`src/rtl/constraint_sample_driver.sv`:
```
// Constraint sample driver: LFSR candidate source, accept FIFO, run FSM.
// Optional SAMPLE_DEDUP_EN rejects a repeat of the last pushed sample.
module constraint_sample_driver #(
   parameter logic [63:0] SEED       = 64'h1,
   parameter int unsigned FIFO_DEPTH = 4,
   parameter int unsigned MAX_TRIES  = 65535
) (
   input  logic        clk,
   input  logic        rst_n,
   input  logic        start,
   input  logic        abort,
   input  logic [15:0] target,
   output logic [12:0] cand_var_0,
   output logic [12:0] cand_var_1,
   output logic [13:0] cand_var_2,
   output logic [13:0] cand_var_3,
   output logic [7:0]  cand_var_4,
   input  logic        chk_x,
   output logic        out_valid,
   input  logic        out_ready,
   output logic [61:0] out_data,
   output logic [31:0] tries_cnt,
   output logic [31:0] accept_cnt,
   output logic        busy,
   output logic        done,
   output logic        timeout
);

   localparam int unsigned PW = $clog2(FIFO_DEPTH);
   localparam logic [63:0] SEED_EFF =
      (SEED == 64'h0) ? 64'h1 : SEED;
   localparam logic [63:0] TAPS = 64'hD800_0000_0000_0000;
   localparam logic [31:0] MAX_REJ = 32'(MAX_TRIES);
   localparam logic [31:0] SAT = 32'hFFFF_FFFF;

   typedef enum logic [1:0] {
      S_IDLE,
      S_RUN,
      S_STALL,
      S_DONE
   } state_e;

   state_e      state_q, state_d;
   logic [63:0] lfsr_q, lfsr_d;
   logic [31:0] tries_q, tries_d;
   logic [31:0] accept_q, accept_d;
   logic [31:0] rej_q, rej_d;
   logic [15:0] target_q, target_d;
   logic        timeout_q, timeout_d;
   logic        busy_q, busy_d;
   logic        done_q, done_d;
   logic [PW:0] wr_ptr_q, wr_ptr_d;
   logic [PW:0] rd_ptr_q, rd_ptr_d;
   logic [61:0] mem_q [FIFO_DEPTH];

   logic [61:0] cand;
   logic [63:0] lfsr_nx;
   logic [31:0] tries_inc;
   logic [31:0] accept_inc;
   logic [31:0] rej_inc;
   logic        full;
   logic        empty;
   logic        pop;
   logic        push;
   logic        space;
   logic        hit;
   logic        go;

`ifdef SAMPLE_DEDUP_EN
   logic [61:0] last_q, last_d;
`endif

   assign cand       = lfsr_q[61:0];
   assign cand_var_0 = lfsr_q[12:0];
   assign cand_var_1 = lfsr_q[25:13];
   assign cand_var_2 = lfsr_q[39:26];
   assign cand_var_3 = lfsr_q[53:40];
   assign cand_var_4 = lfsr_q[61:54];

   assign empty = (wr_ptr_q == rd_ptr_q);
   assign full  = (wr_ptr_q[PW] != rd_ptr_q[PW]) &&
                  (wr_ptr_q[PW-1:0] == rd_ptr_q[PW-1:0]);
   assign out_valid = !empty;
   assign out_data  = mem_q[rd_ptr_q[PW-1:0]];
   assign pop   = out_valid & out_ready;
   assign space = !full | pop;

   assign tries_cnt  = tries_q;
   assign accept_cnt = accept_q;
   assign busy       = busy_q;
   assign done       = done_q;
   assign timeout    = timeout_q;

   assign lfsr_nx = (lfsr_q >> 1) ^ ({64{lfsr_q[0]}} & TAPS);
   assign tries_inc  = (tries_q == SAT) ? SAT : tries_q + 32'd1;
   assign accept_inc = (accept_q == SAT) ? SAT : accept_q + 32'd1;
   assign rej_inc    = (rej_q == SAT) ? SAT : rej_q + 32'd1;

`ifdef SAMPLE_DEDUP_EN
   assign hit = chk_x && (cand != last_q);
`else
   assign hit = chk_x;
`endif

   // Next-state logic for the run FSM, counters and FIFO pointers
   always_comb begin
      state_d   = state_q;
      lfsr_d    = lfsr_q;
      tries_d   = tries_q;
      accept_d  = accept_q;
      rej_d     = rej_q;
      target_d  = target_q;
      timeout_d = timeout_q;
      push      = 1'b0;
      go        = 1'b0;
`ifdef SAMPLE_DEDUP_EN
      last_d    = last_q;
`endif
      unique case (state_q)
         S_IDLE: begin
            go = start;
         end
         S_RUN: begin
            if (abort) begin
               state_d   = S_DONE;
               timeout_d = 1'b0;
            end else begin
               tries_d = tries_inc;
               if (hit) begin
                  if (space) begin
                     push     = 1'b1;
                     lfsr_d   = lfsr_nx;
                     rej_d    = 32'd0;
                     accept_d = accept_inc;
                     if (accept_inc >= {16'h0, target_q})
                        state_d = S_DONE;
                  end else begin
                     state_d = S_STALL;
                  end
               end else begin
                  lfsr_d = lfsr_nx;
                  rej_d  = rej_inc;
                  if (rej_inc >= MAX_REJ) begin
                     state_d   = S_DONE;
                     timeout_d = 1'b1;
                  end
               end
            end
         end
         S_STALL: begin
            if (abort) begin
               state_d   = S_DONE;
               timeout_d = 1'b0;
            end else if (space) begin
               push     = 1'b1;
               lfsr_d   = lfsr_nx;
               rej_d    = 32'd0;
               accept_d = accept_inc;
               if (accept_inc >= {16'h0, target_q})
                  state_d = S_DONE;
               else
                  state_d = S_RUN;
            end
         end
         S_DONE: begin
            if (abort)
               timeout_d = 1'b0;
            else
               go = start;
         end
         default: begin
            state_d = S_IDLE;
         end
      endcase
      if (go) begin
         target_d  = target;
         tries_d   = 32'd0;
         accept_d  = 32'd0;
         rej_d     = 32'd0;
         timeout_d = 1'b0;
         state_d   = (target == 16'd0) ? S_DONE : S_RUN;
      end
`ifdef SAMPLE_DEDUP_EN
      if (go)
         last_d = '1;
      else if (push)
         last_d = cand;
`endif
      busy_d   = (state_d == S_RUN) || (state_d == S_STALL);
      done_d   = (state_d == S_DONE);
      wr_ptr_d = wr_ptr_q + {{PW{1'b0}}, push};
      rd_ptr_d = rd_ptr_q + {{PW{1'b0}}, pop};
   end

   // Control and counter registers
   always_ff @(posedge clk or negedge rst_n) begin
      if (!rst_n) begin
         state_q   <= S_IDLE;
         lfsr_q    <= SEED_EFF;
         tries_q   <= 32'd0;
         accept_q  <= 32'd0;
         rej_q     <= 32'd0;
         target_q  <= 16'd0;
         timeout_q <= 1'b0;
         busy_q    <= 1'b0;
         done_q    <= 1'b0;
         wr_ptr_q  <= '0;
         rd_ptr_q  <= '0;
      end else begin
         state_q   <= state_d;
         lfsr_q    <= lfsr_d;
         tries_q   <= tries_d;
         accept_q  <= accept_d;
         rej_q     <= rej_d;
         target_q  <= target_d;
         timeout_q <= timeout_d;
         busy_q    <= busy_d;
         done_q    <= done_d;
         wr_ptr_q  <= wr_ptr_d;
         rd_ptr_q  <= rd_ptr_d;
      end
   end

   // Accepted-sample storage, written at the tail on push
   always_ff @(posedge clk or negedge rst_n) begin
      if (!rst_n) begin
         for (int i = 0; i < FIFO_DEPTH; i++)
            mem_q[i] <= '0;
      end else if (push) begin
         mem_q[wr_ptr_q[PW-1:0]] <= cand;
      end
   end

`ifdef SAMPLE_DEDUP_EN
   // Most recently pushed sample for repeat rejection
   always_ff @(posedge clk or negedge rst_n) begin
      if (!rst_n)
         last_q <= '1;
      else
         last_q <= last_d;
   end
`endif

endmodule

```
`config.mk`:
```
export PLATFORM = ihp-sg13g2
export DESIGN_NAME = constraint_sample_driver
export DESIGN_NICKNAME = d
export VERILOG_FILES = /design/src/rtl/constraint_sample_driver.sv
export SDC_FILE = /design/constraint.sdc
export NUM_CORES = 1
export LEC_CHECK = 0
export BUFFER_PORTS_ARGS = -buffer_cell sg13g2_buf_2
export CAP_MARGIN = 10
export CORE_MARGIN = 24
export CORE_UTILIZATION = 60
export DETAILED_ROUTE_END_ITERATION = 16
export PLACE_DENSITY = 0.83
export SLEW_MARGIN = 25
export SYNTH_ARGS = -nofsm -noshare
export SYNTH_HDL_FRONTEND = slang
export SYNTH_SLANG_ARGS = --single-unit
export TNS_END_PERCENT = 50
```
`constraint.sdc`:
```
create_clock -name clk -period 2.44 [get_ports clk]
set_input_delay 0.61 -clock clk [delete_from_list [all_inputs] [get_ports clk]]
set_output_delay 0.61 -clock clk [all_outputs]
set_load 0.005 [all_outputs]
```
Word level (Yosys, flattened, before mapping). Cells that the tools add are included.

Flip-flop bits (word level): 435. Input bits: 22. Output and inout port bits: 192.

Add/subtract/negate cells: 5. Magnitude comparators: 5. Eq/ne operators: 21. Muxes and demuxes: 53. Bitwise logic cells: 5. Reduce and logical (&&, ||, !) cells: 17.

Operator list (number): 2-to-1 mux 32 bit (16); 2-to-1 mux 64 bit (4); bitwise mux 248 bit (1); 2-to-1 mux 62 bit (3); one-hot mux 32 bit (2 select lines) (2); one-hot mux 64 bit (2 select lines) (1); binary-select mux 62 bit (select 2 bit) (1); demux 62 bit (select 2 bit) (1); adder 32 x 1 -> 32 bit, second input constant (3); equality test 32 bit, second input constant (3); bitwise XOR 63 x 64 -> 64 bit (1); >= comparator 32 x 16 -> 1 bit (1); >= comparator 32 x 16 -> 1 bit, second input constant (1); 2-to-1 mux 2 bit (10); logical NOT 16 bit (1); 2-to-1 mux 1 bit (10); inequality test 3 bit, second input constant (3); equality test 2 bit, second input constant (4); inequality test 4 bit, second input constant (2); AND reduction 4 bit (2); adder 3 x 1 -> 3 bit (2); >= comparator 3 bit, second input constant (2); inverter 2 -> 3 bit (2); one-hot mux 1 bit (2 select lines) (3); 20 further kinds (27).

Logic depth before layout (Yosys ltp). Gate-level depths: netlist (run 1).

Depth after elaboration: 11. Gate-level depth with buffers: 15. Mapped depth without buffers: 9.

Worst setup path before layout (run 1). Ideal clock, no wire load.

Kind: in2reg. Start: input abort. End: register tries_q[30], in the netlist tries_cnt[30]. Library setup time: 122 ps. Arrival: 1972 ps. Slack: 346 ps. Stages: 12. Cell sequence: nor4_2 > and4_1 > buf_8 > nor2b_2 > buf_8 > and2_1 > buf_2 > and2_2 > buf_8 > and4_2 > mux2_1 > nor2_1.

Word-level cells in the longest chain between the ends: 4. Elaborated cells between the ends (all ways): 6. Those cells by class: eq/ne: 1; mux: 3; reduce/logical: 2.

Ends and longest elaborated chain: start: declaration (line 11) `input logic abort,`; 2-to-1 mux 1 bit (line 166) `if (abort)`; one-hot mux 1 bit (2 select lines) (line 119) `unique case (state_q)`; inequality test 2 x 1 -> 1 bit (no source line) / nonzero test 2 bit (equally long branches); AND reduction 2 bit (no source line); end signal: assignment (line 212) `tries_q <= tries_d;`; end: declaration (line 45) `logic [31:0] tries_q, tries_d;`.

Parallel ways exist; a longest one is shown, timed or not. A chain may end at the register's enable or synchronous reset.

Worst setup path after layout (run 1).
Start: register rd_ptr_q[0]. End: output out_data[48].

Word-level cells in the longest chain between the ends: 4.

Ends and longest elaborated chain: start: declaration (line 53) `logic [PW:0] rd_ptr_q, rd_ptr_d;`; start signal: assignment (line 220) `rd_ptr_q <= rd_ptr_d;`; inverter 2 -> 3 bit (implied by the code) (line 84) `assign out_data = mem_q[rd_ptr_q[PW-1:0]];`; binary-select mux 62 bit (select 2 bit) (line 84); 2-to-1 mux 62 bit (implied by the code) (2 in a row) (line 84); end: declaration (line 21) `output logic [61:0] out_data,`.

No other way between the ends. The select of a mux whose other input is x is not followed.

==> results of run 1 <==
[flip-flops by register name, indices dropped and copies added (netlist names)]
signal      cells
accept_cnt     32
state_q         2
tries_cnt      32
done            1
busy            1
timeout         1
lfsr_q         64
wr_ptr_q        3
target_q       16
rd_ptr_q        3
mem_q         248
rej_q          32
[metal layers]
metal,up-vias,part of all wire,track usage
Metal5,-,0.00017,0
Metal4,7,0.027,0.00194
Metal3,377,0.44,0.160
Metal2,7564,0.54,0.262
Metal1,7683,-,-
[tightest hold or removal path, cell delays in order (launching register included)]
cell and delay (ns):
dfrbpq_1 0.17, nand2_1 0.04, o21ai_1 0.04
[cells by family (layout without fill, tap and decap cells)]
group           count (synthesis)  after routing  synth area share
simple gates                  439            439             0.103
flops                         435            435             0.525
buf+inv                       410            595            0.0887
mux                           384            384             0.202
compound gates                300            300            0.0731
xor+xnor                       23             23           0.00823
[per-stage QoR]
| stage | utilization | worst slack (ns) | instances | power [mW] | hold WS [ns] |
|---|---|---|---|---|---|
| final | 0.661 | 0.150 | 2176 | 21.3 | 0.285 |
| after global routing | 0.661 | 0.00727 | 2176 | 21.9 | 0.302 |
| after CTS | 0.661 | 0.0594 | 2174 | 21.3 | 0.289 |
| after detailed placement | 0.619 | 0.0942 | 2108 | 15.7 | 0.281 |
| after global placement | 0.619 | 0.112 | 2107 | 15.5 | 0.275 |
| after floorplan | - | 0.346 | 1991 | 14.6 | 0.262 |
[path summary, 6_finish.rpt]
check                                    start        endpoint  cells past startpoint
worst max-delay path               rd_ptr_q[0]    out_data[48]                      4
worst min-delay path                lfsr_q[62]      lfsr_q[62]                      2
worst max register to register  accept_cnt[14]            busy                      9
worst min register to register      lfsr_q[62]      lfsr_q[62]                      2
max in group asynchronous                rst_n      mem_q[178]                      5
min in group asynchronous                rst_n  accept_cnt[11]                      1
[area by class of cell]
class                           count  area [µm²]  share of cell area
Multi-Input combinational cell   1146       15700               0.355
Sequential cell                   435       21300               0.483
Inverter                           67         367             0.00831
Clock buffer                       66        2800              0.0634
Timing Repair Buffer              462        3970              0.0900
[power groups by stage]
stage / clock network, mW / registers (mW) / logic [mW]
final: 5.64 / 11.4 / 4.18
after detailed placement: 0 / 11.5 / 4.15
after floorplan: 0 / 11.1 / 3.50
after CTS: 5.66 / 11.4 / 4.19
after global placement: 0 / 11.5 / 4.07
after global routing: 5.91 / 11.5 / 4.47
[cell usage in the layout, fill, tap and decap left out, types with 7 or more instances in the layout]
master,count
a21o_1,27
a21oi_1,85
a221oi_1,18
a22oi_1,27
and2_1,38
and3_1,15
and4_1,18
buf_1,201
buf_16,57
buf_2,246
buf_4,8
buf_8,16
dfrbpq_1,435
inv_1,66
mux2_1,322
mux4_1,62
nand2_1,81
nand2b_1,28
nand3_1,40
nand4_1,35
nor2_1,76
nor2b_1,11
nor3_1,28
nor3_2,7
nor4_1,22
nor4_2,7
o21ai_1,143
or2_1,13
xnor2_1,11
xor2_1,12
[timing repair]
item,CTS,global route
pin swaps,0,1
hold buffers,0,0
setup endpoints to repair,9,11
gates resized for setup,2,3
setup buffers,0,2
==> insert_results.sql, run 1 <==
INSERT INTO impl_metrics (metric_group, metric, value, unit) VALUES
('run_status', 'run_status', 'complete, no violations', ''),
('finish', 'drive_gt1_frac', '0.161', ''),
('routing', 'wl_metal2', '41.1', 'mm'),
('finish', 'nFillCells', '2876', ''),
('floorplanning', 'num_io_pins', '214', ''),
('setup_path', 'setup.reg_to_reg.worst_slack', '0.27', 'ns'),
('finish', 'area_of_all_placed_cells_without_fillers', '0.0441', 'mm²'),
('routing', 'ant_nets', '0', ''),
('sta', 'clock_skew', '0.0126', 'ns'),
('clocking', 'cts.sink_count', '435', ''),
('power', 'power.combinational.fraction', '0.197', ''),
('power', 'power.ir.vdd_worst', '7.03', 'mV'),
('finish', 'num-nets-final', '2198', ''),
('synth', 'syn_avg_cell_area', '20.4', 'µm²'),
('sta', 'final_setup_fails', '0', ''),
('sta', 'final.setup.tns', '0', 'ns'),
('routing', 'first_iter_violations', '907', ''),
('floorplanning', 'die_w', '308', 'µm'),
('setup_path', 'cell_occurring_most_often_along_the_worst_timing_path', 'buf_2', ''),
('floorplanning', 'n_tap_cell', '0', ''),
('setup_path', 'critical_path.startpoint_type', 'register', ''),
('setup_path', 'path_class', 'register to output port', ''),
('floorplanning', 'number_of_rows_in_the_core_area', '68', ''),
('place', 'globalplace.congestion', '0.537', ''),
('setup_path', 'gate_family_responsible_for_the_most_delay_along_the_worst_path', 'buffers and inverters', ''),
('routing', 'post_drt_via_cell_ratio', '7.18', ''),
('synth', 'syn_area', '0.0406', 'mm²'),
('clocking', 'skew_pair_late_insertion_delay', '0.35', 'ns'),
('setup_path', 'timing.critical_path.buf_inv', '3', ''),
('synth', 'synth_warnings', '1', ''),
('clocking', 'cts_root_buffer', 'buf_8', ''),
('synth', 'ys_top_cells_by_count', 'dfrbpq_1 (435), mux2_1 (322), buf_1 (235)', ''),
('sta', 'min_period_over_period', '0.939', ''),
('power', 'seq_power_share', '0.538', ''),
('sta', 'slew_headroom', '0.825', ''),
('synth', 'synth.distinct_cells', '40', ''),
('place', 'place_area', '0.0413', 'mm²'),
('grt', 'grt_total_ovfl', '0', ''),
('synth', 'ys_top_cells_by_area', 'dfrbpq_1 (53%), mux2_1 (14%), mux4_1 (5.8%)', ''),
('routing', 'detail_route.wl_per_cell', '35.1', 'µm'),
('floorplanning', 'effective_utilization_at_floorplan', '0.608', ''),
('hold_path', 'hp-class', 'register to register', ''),
('sta', 'max_freq', '437', 'MHz'),
('clocking', 'cts_buffer_depth', '3', ''),
('sta', 'worst_slew_pin_slew', '0.439', 'ns'),
('grt', 'grt_antenna_before_repair', '0', ''),
('setup_path', 'cp_cell_sequence', 'buf_2, buf_1, mux4_1, buf_2', ''),
('setup_path', 'critical_path.max_fanout', '8', ''),
('place', 'hpwl', '57.2', 'mm'),
('synth', 'synth.top_cell.area_share', '0.525', ''),
('floorplanning', 'die_area', '0.0949', 'mm²'),
('run', 'cap_violations', '0', ''),
('routing', 'drcViolationCount', '0', ''),
('grt', 'grt_pass1_wl', '118', 'mm'),
('synth', 'yosys_register_bits', '435', ''),
('routing', 'route.final.wire_length', '76.4', 'mm'),
('setup_path', 'cp_data_required_time', '1.83', 'ns'),
('synth', 'synthFlopType', 'dfrbpq_1', ''),
('power', 'power.density', '482', 'mW/mm²'),
('grt', 'via_count_of_the_first_global_routing_pass', '16000', ''),
('power', 'power.net_switching', '4.33', 'mW'),
('synth', 'syn-num-nets', '2013', ''),
('setup_path', 'critical_path.endpoint_type', 'output port', ''),
('finish', 'diodes', '0', ''),
('routing', 'total_metal4_wirelength_after_detailed_routing', '2.06', 'mm'),
('power', 'power_switching_share', '0.204', ''),
('clocking', 'tritoncts', 'built', ''),
('routing', 'routed-via-count', '15600', ''),
('sta', 'final_max_slew_viol_count', '0', ''),
('synth', 'synth-seq-area-share', '0.525', ''),
('setup_path', 'worst_path_max_delay_cell', 'buf_1', '');
Power figures use the tool's default switching activity.
==> run 2, diff against run 1 <==
--- a/config.mk
+++ b/config.mk
@@ -11,6 +11,7 @@
 export CORE_UTILIZATION = 60
 export DETAILED_ROUTE_END_ITERATION = 16
 export PLACE_DENSITY = 0.83
+export SETUP_SLACK_MARGIN = 0.5
 export SLEW_MARGIN = 25
 export SYNTH_ARGS = -nofsm -noshare
 export SYNTH_HDL_FRONTEND = slang
==> run 2 against run 1 <==
  * Register-to-register slack better by 0.23 ns
  * Design area rose by 2.0%
  * Routed wire length rose by 3.8%
  * Combinational power is 3% higher
  * Critical path depth rose by 8
  * Critical endpoint is now rej_q[17]
==> insert_results.sql, run 2 (synthesized netlist as in run 1, its figures left out) <==
INSERT INTO impl_metrics (metric_group, metric, value, unit) VALUES
('sta', 'slew_headroom', '0.821', ''),
('finish', 'final_cells', '2237', ''),
('setup_path', 'path_class', 'register to register', ''),
('sta', 'final.setup.tns', '0', 'ns'),
('sta', 'clock_skew', '0.0163', 'ns'),
('routing', 'detail_route.wl_per_cell', '35.5', 'µm'),
('power', 'power.leakage', '1720', 'nW'),
('finish', 'biggest_register', 'mem_q', ''),
('floorplanning', 'effective_utilization_at_floorplan', '0.608', ''),
('routing', '1st_pass_router_iterations', '5', ''),
('floorplanning', 'die_w', '308', 'µm'),
('sta', 'timing_hold_violations_final', '0', ''),
('finish', 'diodes', '0', ''),
('place', 'buffer_ports.inserted', '213', ''),
('floorplanning', 'die_area', '0.0949', 'mm²'),
('routing', 'post_drt_via_cell_ratio', '7.16', ''),
('setup_path', 'arrival_time_of_data_at_the_critical_path_endpoint', '2.16', 'ns'),
('routing', 'ant_nets', '0', ''),
('setup_path', 'critical_path.endpoint_type', 'register', ''),
('finish', 'largest_registers', 'mem_q: 248 flops, lfsr_q: 64 flops', ''),
('finish', 'largest_reg_flops', '248', ''),
('routing', 'route.final.wire_length', '79.3', 'mm'),
('floorplanning', 'n_tap_cell', '0', ''),
('run_status', 'run_status', 'complete, no violations', ''),
('finish', 'drive_gt1_frac', '0.205', ''),
('clocking', 'tritoncts', 'built', ''),
('clocking', 'cts_inserted_buffers', '64', ''),
('clocking', 'cts_buffer_depth', '3', ''),
('sta', 'final_setup_fails', '0', ''),
('finish', 'num-nets-final', '2259', ''),
('grt', 'groute.usage.overall', '0.105', ''),
('routing', 'first_iter_violations', '1255', ''),
('sta', 'min_period_over_period', '0.796', ''),
('sta', 'post-route-min-period', '1.94', 'ns'),
('power', 'power.ir.vdd_worst', '8.73', 'mV'),
('clocking', 'cts_root_buffer', 'buf_8', ''),
('clocking', 'skew_pair_late_insertion_delay', '0.36', 'ns'),
('hold_path', 'hp-class', 'register to register', ''),
('clocking', 'cts.reportedPaths.clkPinSlew', '0.03', 'ns'),
('place', 'place_area', '0.0411', 'mm²'),
('routing', 'drcViolationCount', '0', ''),
('place', 'globalplace.congestion', '0.531', ''),
('finish', 'areaGrowthSynthToFinish', '10.9', '%'),
('finish', 'area_of_all_placed_cells_without_fillers', '0.0450', 'mm²'),
('power', 'power.density', '476', 'mW/mm²'),
('routing', 'routed-via-count', '16000', ''),
('grt', 'grt_total_ovfl', '0', ''),
('floorplanning', 'height_of_the_die', '308', 'µm'),
('sta', 'setup_repair_after_global_routing_missed_its_margin', 'true', ''),
('clocking', 'cts-htree-levels', '3', ''),
('grt', 'via_count_of_the_first_global_routing_pass', '16200', ''),
('place', 'hpwl', '57.2', 'mm'),
('place', 'post-place-cells', '2091', ''),
('setup_path', 'critical_path.max_fanout', '7', ''),
('floorplanning', 'core_region_area', '0.0667', 'mm²'),
('sta', 'max_freq', '515', 'MHz'),
('run', 'cap_violations', '0', ''),
('floorplanning', 'num_io_pins', '214', ''),
('grt', 'grt_antenna_before_repair', '0', ''),
('grt', 'grt_start_max_net_pins', '9', ''),
('finish', 'mostFrequentLayoutCell', 'dfrbpq_1', ''),
('floorplanning', 'number_of_rows_in_the_core_area', '68', ''),
('setup_path', 'cp_data_required_time', '2.66', 'ns'),
('grt', 'grt_pass1_wl', '120', 'mm'),
('sta', 'pins_over_their_fanout_limit', '0', ''),
('clocking', 'cts.sink_count', '435', ''),
('clocking', 'quantity_of_hold_fixing_buffers_added_after_cts', '0', ''),
('sta', 'final_max_slew_viol_count', '0', ''),
('sta', 'worst_slew_pin_slew', '0.448', 'ns'),
('setup_path', 'critical_path.startpoint_type', 'register', ''),
('finish', 'layout_common_cells', 'dfrbpq_1 (403), mux2_1 (322), buf_2 (280), buf_1 (207), o21ai_1 (143)', '');
run 2: cell count changes in the layout (fill, tap and decap cells not counted), sizes merged:
cell	change
buf	+61
run 2: layout make-up:
class                           count  area (µm²)
Sequential cell                   435       21400
Inverter                           67         367
Clock buffer                       66        2800
Timing Repair Buffer              523        4720
Fill cell                        2787       21700
Multi-Input combinational cell   1146       15800
run 2: worst paths after layout:
| check | depth (start not counted) | slack (ns) | end | from |
|---|---|---|---|---|
| min reg2reg | 1 | 0.29 | rd_ptr_q[2] | rd_ptr_q[2] |
| max in group asynchronous | 4 | 1.12 | mem_q[94] | rst_n |
| min in group asynchronous | 2 | 0.63 | target_q[5] | rst_n |
| max | 12 | 0.50 | rej_q[17] | rej_q[9] |
| min | 1 | 0.29 | rd_ptr_q[2] | rd_ptr_q[2] |
| max reg2reg | 12 | 0.50 | rej_q[17] | rej_q[9] |
run 2: stage by stage:
| stage | hold slack, ns | util | setup slack [ns] | power, mW |
|---|---|---|---|---|
| final | 0.287 | 0.674 | 0.499 | 21.4 |
| after global routing | 0.309 | 0.674 | 0.408 | 22.0 |
| after CTS | 0.292 | 0.666 | 0.447 | 21.3 |
| after detailed placement | 0.282 | 0.616 | 0.0658 | 15.6 |
| after global placement | 0.272 | 0.616 | 0.0979 | 15.5 |
| after floorplan | 0.262 | - | 0.369 | 14.6 |
run 2: layer usage:
metal | routed length [µm] | vias up | global-route usage
Metal5 | 94 | - | 0
Metal4 | 2810 | 15 | 0.00117
Metal1 | - | 7801 | -
Metal3 | 34200 | 575 | 0.163
Metal2 | 42200 | 7627 | 0.268
run 2: worst max-delay path: stages, from the launching register on:
cell	delay, ns
dfrbpq_2	0.22
and4_1	0.21
nand4_1	0.13
buf_2	0.12
buf_1	0.08
nor4_2	0.18
xor2_1	0.11
a221oi_1	0.18
a21o_1	0.18
a21oi_1	0.09
buf_2	0.13
buf_1	0.10
a21oi_1	0.07
run 2: timing repair:
item                       4_1_cts  5_1_grt
setup buffers                   37       43
resized for setup               55       74
pin swaps                       20       39
setup endpoints to repair      142      206
run 2: power breakdown:
group	total [mW]	internal [mW]	switching (mW)
clock network	5.64	3.64	2.00
logic	4.31	2.53	1.78
registers	11.5	10.9	0.575
==> run 3, diff against run 2 <==
--- a/config.mk
+++ b/config.mk
@@ -5,12 +5,13 @@
 export SDC_FILE = /design/constraint.sdc
 export NUM_CORES = 1
 export LEC_CHECK = 0
+export ABC_AREA = 1
 export BUFFER_PORTS_ARGS = -buffer_cell sg13g2_buf_2
 export CAP_MARGIN = 10
 export CORE_MARGIN = 24
-export CORE_UTILIZATION = 60
+export CORE_UTILIZATION = 53
 export DETAILED_ROUTE_END_ITERATION = 16
-export PLACE_DENSITY = 0.83
+export PLACE_DENSITY = 0.78
 export SETUP_SLACK_MARGIN = 0.5
 export SLEW_MARGIN = 25
 export SYNTH_ARGS = -nofsm -noshare
==> constraint.sdc (replaced) <==
create_clock -name clk -period 1.7 [get_ports clk]
set_input_delay 0.425 -clock clk [delete_from_list [all_inputs] [get_ports clk]]
set_output_delay 0.425 -clock clk [all_outputs]
set_load 0.005 [all_outputs]
==> run 3 against run 2 <==
  * The run now ends with setup timing unresolved
  * Area after synthesis fell by 4.6%
  * Global-route usage increased by 0.78 points
  * Die area up 6.7%
  * Worst hold slack got worse by 0.026 ns
  * Final cell count rose by 53%
  * Synthesized cell count increased by 25%
  * Critical path depth up 28
  * Design area increased by 25%
  * Utilization is 11 points higher
  * Critical path type unchanged
  * Critical endpoint is now tries_cnt[6]
  * Highest routed layer unchanged
==> insert_results.sql, run 3 <==
INSERT INTO impl_metrics (metric_group, metric, value, unit) VALUES
('sta', 'slew_headroom', '0.885', ''),
('synth', 'syn-num-nets', '2504', ''),
('setup_path', 'crit_start', 'tries_cnt[1]', ''),
('setup_path', 'cell_occurring_most_often_along_the_worst_timing_path', 'buf_1', ''),
('clocking', 'quantity_of_hold_fixing_buffers_added_after_cts', '0', ''),
('setup_path', 'gate_family_responsible_for_the_most_delay_along_the_worst_path', 'buffers and inverters', ''),
('place', 'place_area', '0.0443', 'mm²'),
('sta', 'final_setup_fails', '179', ''),
('clocking', 'cts_root_buffer', 'buf_8', ''),
('clocking', 'skew_pair_late_insertion_delay', '0.36', 'ns'),
('routing', 'detail_route.wl_per_cell', '33.0', 'µm'),
('routing', 'ant_nets', '0', ''),
('sta', 'worst_slew_pin_slew', '0.287', 'ns'),
('synth', 'synthFlopType', 'dfrbpq_1', ''),
('floorplanning', 'die_w', '318', 'µm'),
('finish', 'final_core_occ', '0.789', ''),
('finish', 'nFillCells', '2395', ''),
('place', 'preCtsSetupSlack', '-1.13', 'ns'),
('grt', 'grt_antenna_before_repair', '0', ''),
('finish', 'largest_registers', 'mem_q: 248 flops, lfsr_q: 64 flops', ''),
('finish', 'largest_reg_flops', '248', ''),
('setup_path', 'critical_path.startpoint_type', 'register', ''),
('run_status', 'violations', 'setup timing', ''),
('synth', 'yosysTopAreaCell', 'dfrbpq_1', ''),
('run', 'cap_violations', '0', ''),
('clocking', 'tritoncts', 'built', ''),
('setup_path', 'arrival_time_of_data_at_the_critical_path_endpoint', '3.72', 'ns'),
('setup_path', 'worst_path_largest_cell_delay', '0.19', 'ns'),
('floorplanning', 'num_io_pins', '214', ''),
('setup_path', 'critical_path.endpoint_type', 'register', ''),
('synth', 'ys_top_cells_by_count', 'nand2_1 (554), o21ai_1 (482), dfrbpq_1 (435)', ''),
('hold_path', 'hp-class', 'input pin to register', ''),
('synth', 'ys_top_cells_by_area', 'dfrbpq_1 (55%), o21ai_1 (11%), nand2_1 (10%)', ''),
('setup_path', 'worst_r2r_startpoint', 'tries_cnt[1]', ''),
('finish', 'mostFrequentLayoutCell', 'buf_1', ''),
('routing', 'drcViolationCount', '0', ''),
('synth', 'post-synth-top-count-cell', 'nand2_1', ''),
('sta', 'clock_skew', '0.0151', 'ns'),
('setup_path', 'timing.critical_path.buf_inv', '33', ''),
('setup_path', 'path_class', 'register to register', ''),
('power', 'post-layout-total-power', '43.3', 'mW'),
('clocking', 'cts.reportedPaths.clkPinSlew', '0.03', 'ns'),
('place', 'hpwl', '65.3', 'mm'),
('place', 'buffer_ports.inserted', '213', ''),
('place', 'post-place-cells', '3075', ''),
('floorplanning', 'n_tap_cell', '0', ''),
('setup_path', 'worst_path_max_delay_cell', 'dfrbpq_2', ''),
('power', 'power.leakage', '1580', 'nW'),
('finish', 'area_of_all_placed_cells_without_fillers', '0.0564', 'mm²'),
('setup_path', 'critical_path.max_fanout', '2', ''),
('floorplanning', 'height_of_the_die', '318', 'µm'),
('clocking', 'cts_buffer_depth', '3', ''),
('synth', 'synth-seq-area-share', '0.550', ''),
('finish', 'drive_gt1_frac', '0.303', ''),
('sta', 'post-route-min-period', '3.52', 'ns'),
('synth', 'syn_area', '0.0387', 'mm²'),
('grt', 'via_count_of_the_first_global_routing_pass', '20200', ''),
('sta', 'pins_over_their_fanout_limit', '0', ''),
('synth', 'syn_avg_cell_area', '15.6', 'µm²'),
('floorplanning', 'number_of_rows_in_the_core_area', '70', ''),
('finish', 'biggest_register', 'mem_q', ''),
('finish', 'layout_common_cells', 'buf_1 (518), o21ai_1 (482), dfrbpq_1 (425), nand2_1 (357), buf_2 (327)', ''),
('routing', '1st_pass_router_iterations', '5', ''),
('finish', 'areaGrowthSynthToFinish', '45.7', '%'),
('synth', 'synthesis.instances', '2482', ''),
('power', 'power.density', '768', 'mW/mm²'),
('routing', 'post_drt_via_cell_ratio', '6.76', ''),
('sta', 'final_max_slew_viol_count', '0', ''),
('grt', 'grt_total_ovfl', '0', ''),
('place', 'globalplace.congestion', '0.552', ''),
('routing', 'routed-via-count', '23100', ''),
('finish', 'final_cells', '3422', ''),
('synth', 'synth_warnings', '1', ''),
('synth', 'synth.top_cell.area_share', '0.550', ''),
('routing', 'first_iter_violations', '2260', ''),
('grt', 'groute.usage.overall', '0.113', ''),
('clocking', 'cts_inserted_buffers', '64', ''),
('sta', 'fin_worst_hold_slack', '0.261', 'ns'),
('power', 'power.ir.vdd_worst', '20.9', 'mV'),
('sta', 'max_freq', '284', 'MHz'),
('clocking', 'cts.sink_count', '435', ''),
('sta', 'setup_repair_after_global_routing_missed_its_margin', 'true', ''),
('floorplanning', 'core_region_area', '0.0715', 'mm²'),
('grt', 'grt_start_max_net_pins', '9', ''),
('floorplanning', 'effective_utilization_at_floorplan', '0.541', ''),
('finish', 'diodes', '0', ''),
('setup_path', 'cp_data_required_time', '1.90', 'ns'),
('run_status', 'run_status', 'complete, but fails checks', ''),
('synth', 'synth.distinct_cells', '36', ''),
('hold_path', 'hold_start', 'target[1]', ''),
('sta', 'min_period_over_period', '2.07', ''),
('sta', 'timing_hold_violations_final', '0', ''),
('floorplanning', 'die_area', '0.101', 'mm²'),
('sta', 'setup_slack', '-1.82', 'ns'),
('finish', 'num-nets-final', '3444', ''),
('routing', 'route.final.wire_length', '113', 'mm'),
('synth', 'yosys_register_bits', '435', ''),
('sta', 'final.setup.tns', '-94.77', 'ns'),
('clocking', 'cts-htree-levels', '3', ''),
('grt', 'grt_pass1_wl', '139', 'mm');
run 3: cell types whose count changed after synthesis, moves of 24 or more:
cell | previous run | this run
nand2_1 | 81 | 554
buf_2 | 58 | 6
o21ai_1 | 143 | 482
nand2_2 | 1 | 28
and2_1 | 38 | 3
nand4_1 | 35 | 11
xnor2_1 | 11 | 65
mux2_1 | 322 | 6
buf_1 | 235 | 211
mux4_1 | 62 | 0
inv_1 | 66 | 192
a21oi_1 | 85 | 169
a22oi_1 | 27 | 86
run 3: layout make-up:
type	count	area (µm²)	share of cell area
multi-input cells	1606	15400	0.274
inverters	205	1230	0.0218
repair buffers	1110	15600	0.276
flip-flops and latches	435	21300	0.378
clock buffers	66	2800	0.0496
run 3: power breakdown:
| part | switching [mW] | internal (mW) |
|---|---|---|
| sequential | 1.54 | 18.3 |
| clock | 3.08 | 5.23 |
| combinational | 7.63 | 7.50 |
| total | 12.3 | 31.0 |
run 3: cell families (layout without fill, tap and decap cells):
family,after synthesis,count (layout),synth area share
XOR/XNOR,69,69,0.0259
AO/OA/AOI/OAI,749,749,0.181
buffers and inverters,441,1381,0.0808
multiplexers,6,6,0.00281
flip-flops,435,435,0.550
AND/OR/NAND/NOR,782,782,0.159
run 3: path summary, 6_finish.rpt:
check	endpoint	slack, ns	depth (start not counted)
setup / recovery	tries_cnt[6]	-1.82	40
hold / removal	target_q[1]	0.26	3
setup reg to reg	tries_cnt[6]	-1.82	40
hold reg to reg	mem_q[58]	0.29	2
max in group asynchronous	mem_q[54]	0.35	6
min in group asynchronous	lfsr_q[26]	0.36	1
run 3: timing repair:
item	CTS	global route
setup endpoints to repair	573	640
gates cloned	0	0
setup buffers	142	139
resized for setup	67	816
pin swaps	50	144
run 3: per-layer routing:
metal | GRT usage | vias to the layer above | routed length (µm)
Metal4 | 0.0140 | 42 | 13500
Metal1 | - | 10400 | -
Metal5 | 0 | - | 215
Metal3 | 0.167 | 1682 | 42000
Metal2 | 0.285 | 11000 | 57100
run 3: worst reg2reg max path, delay by kind of cell, from the launching register on:
family / cells / stage delay, ns
flip-flops: 1 / 0.19
buffers and inverters: 33 / 2.32
AND/OR/NAND/NOR: 4 / 0.49
AO/OA/AOI/OAI: 3 / 0.37
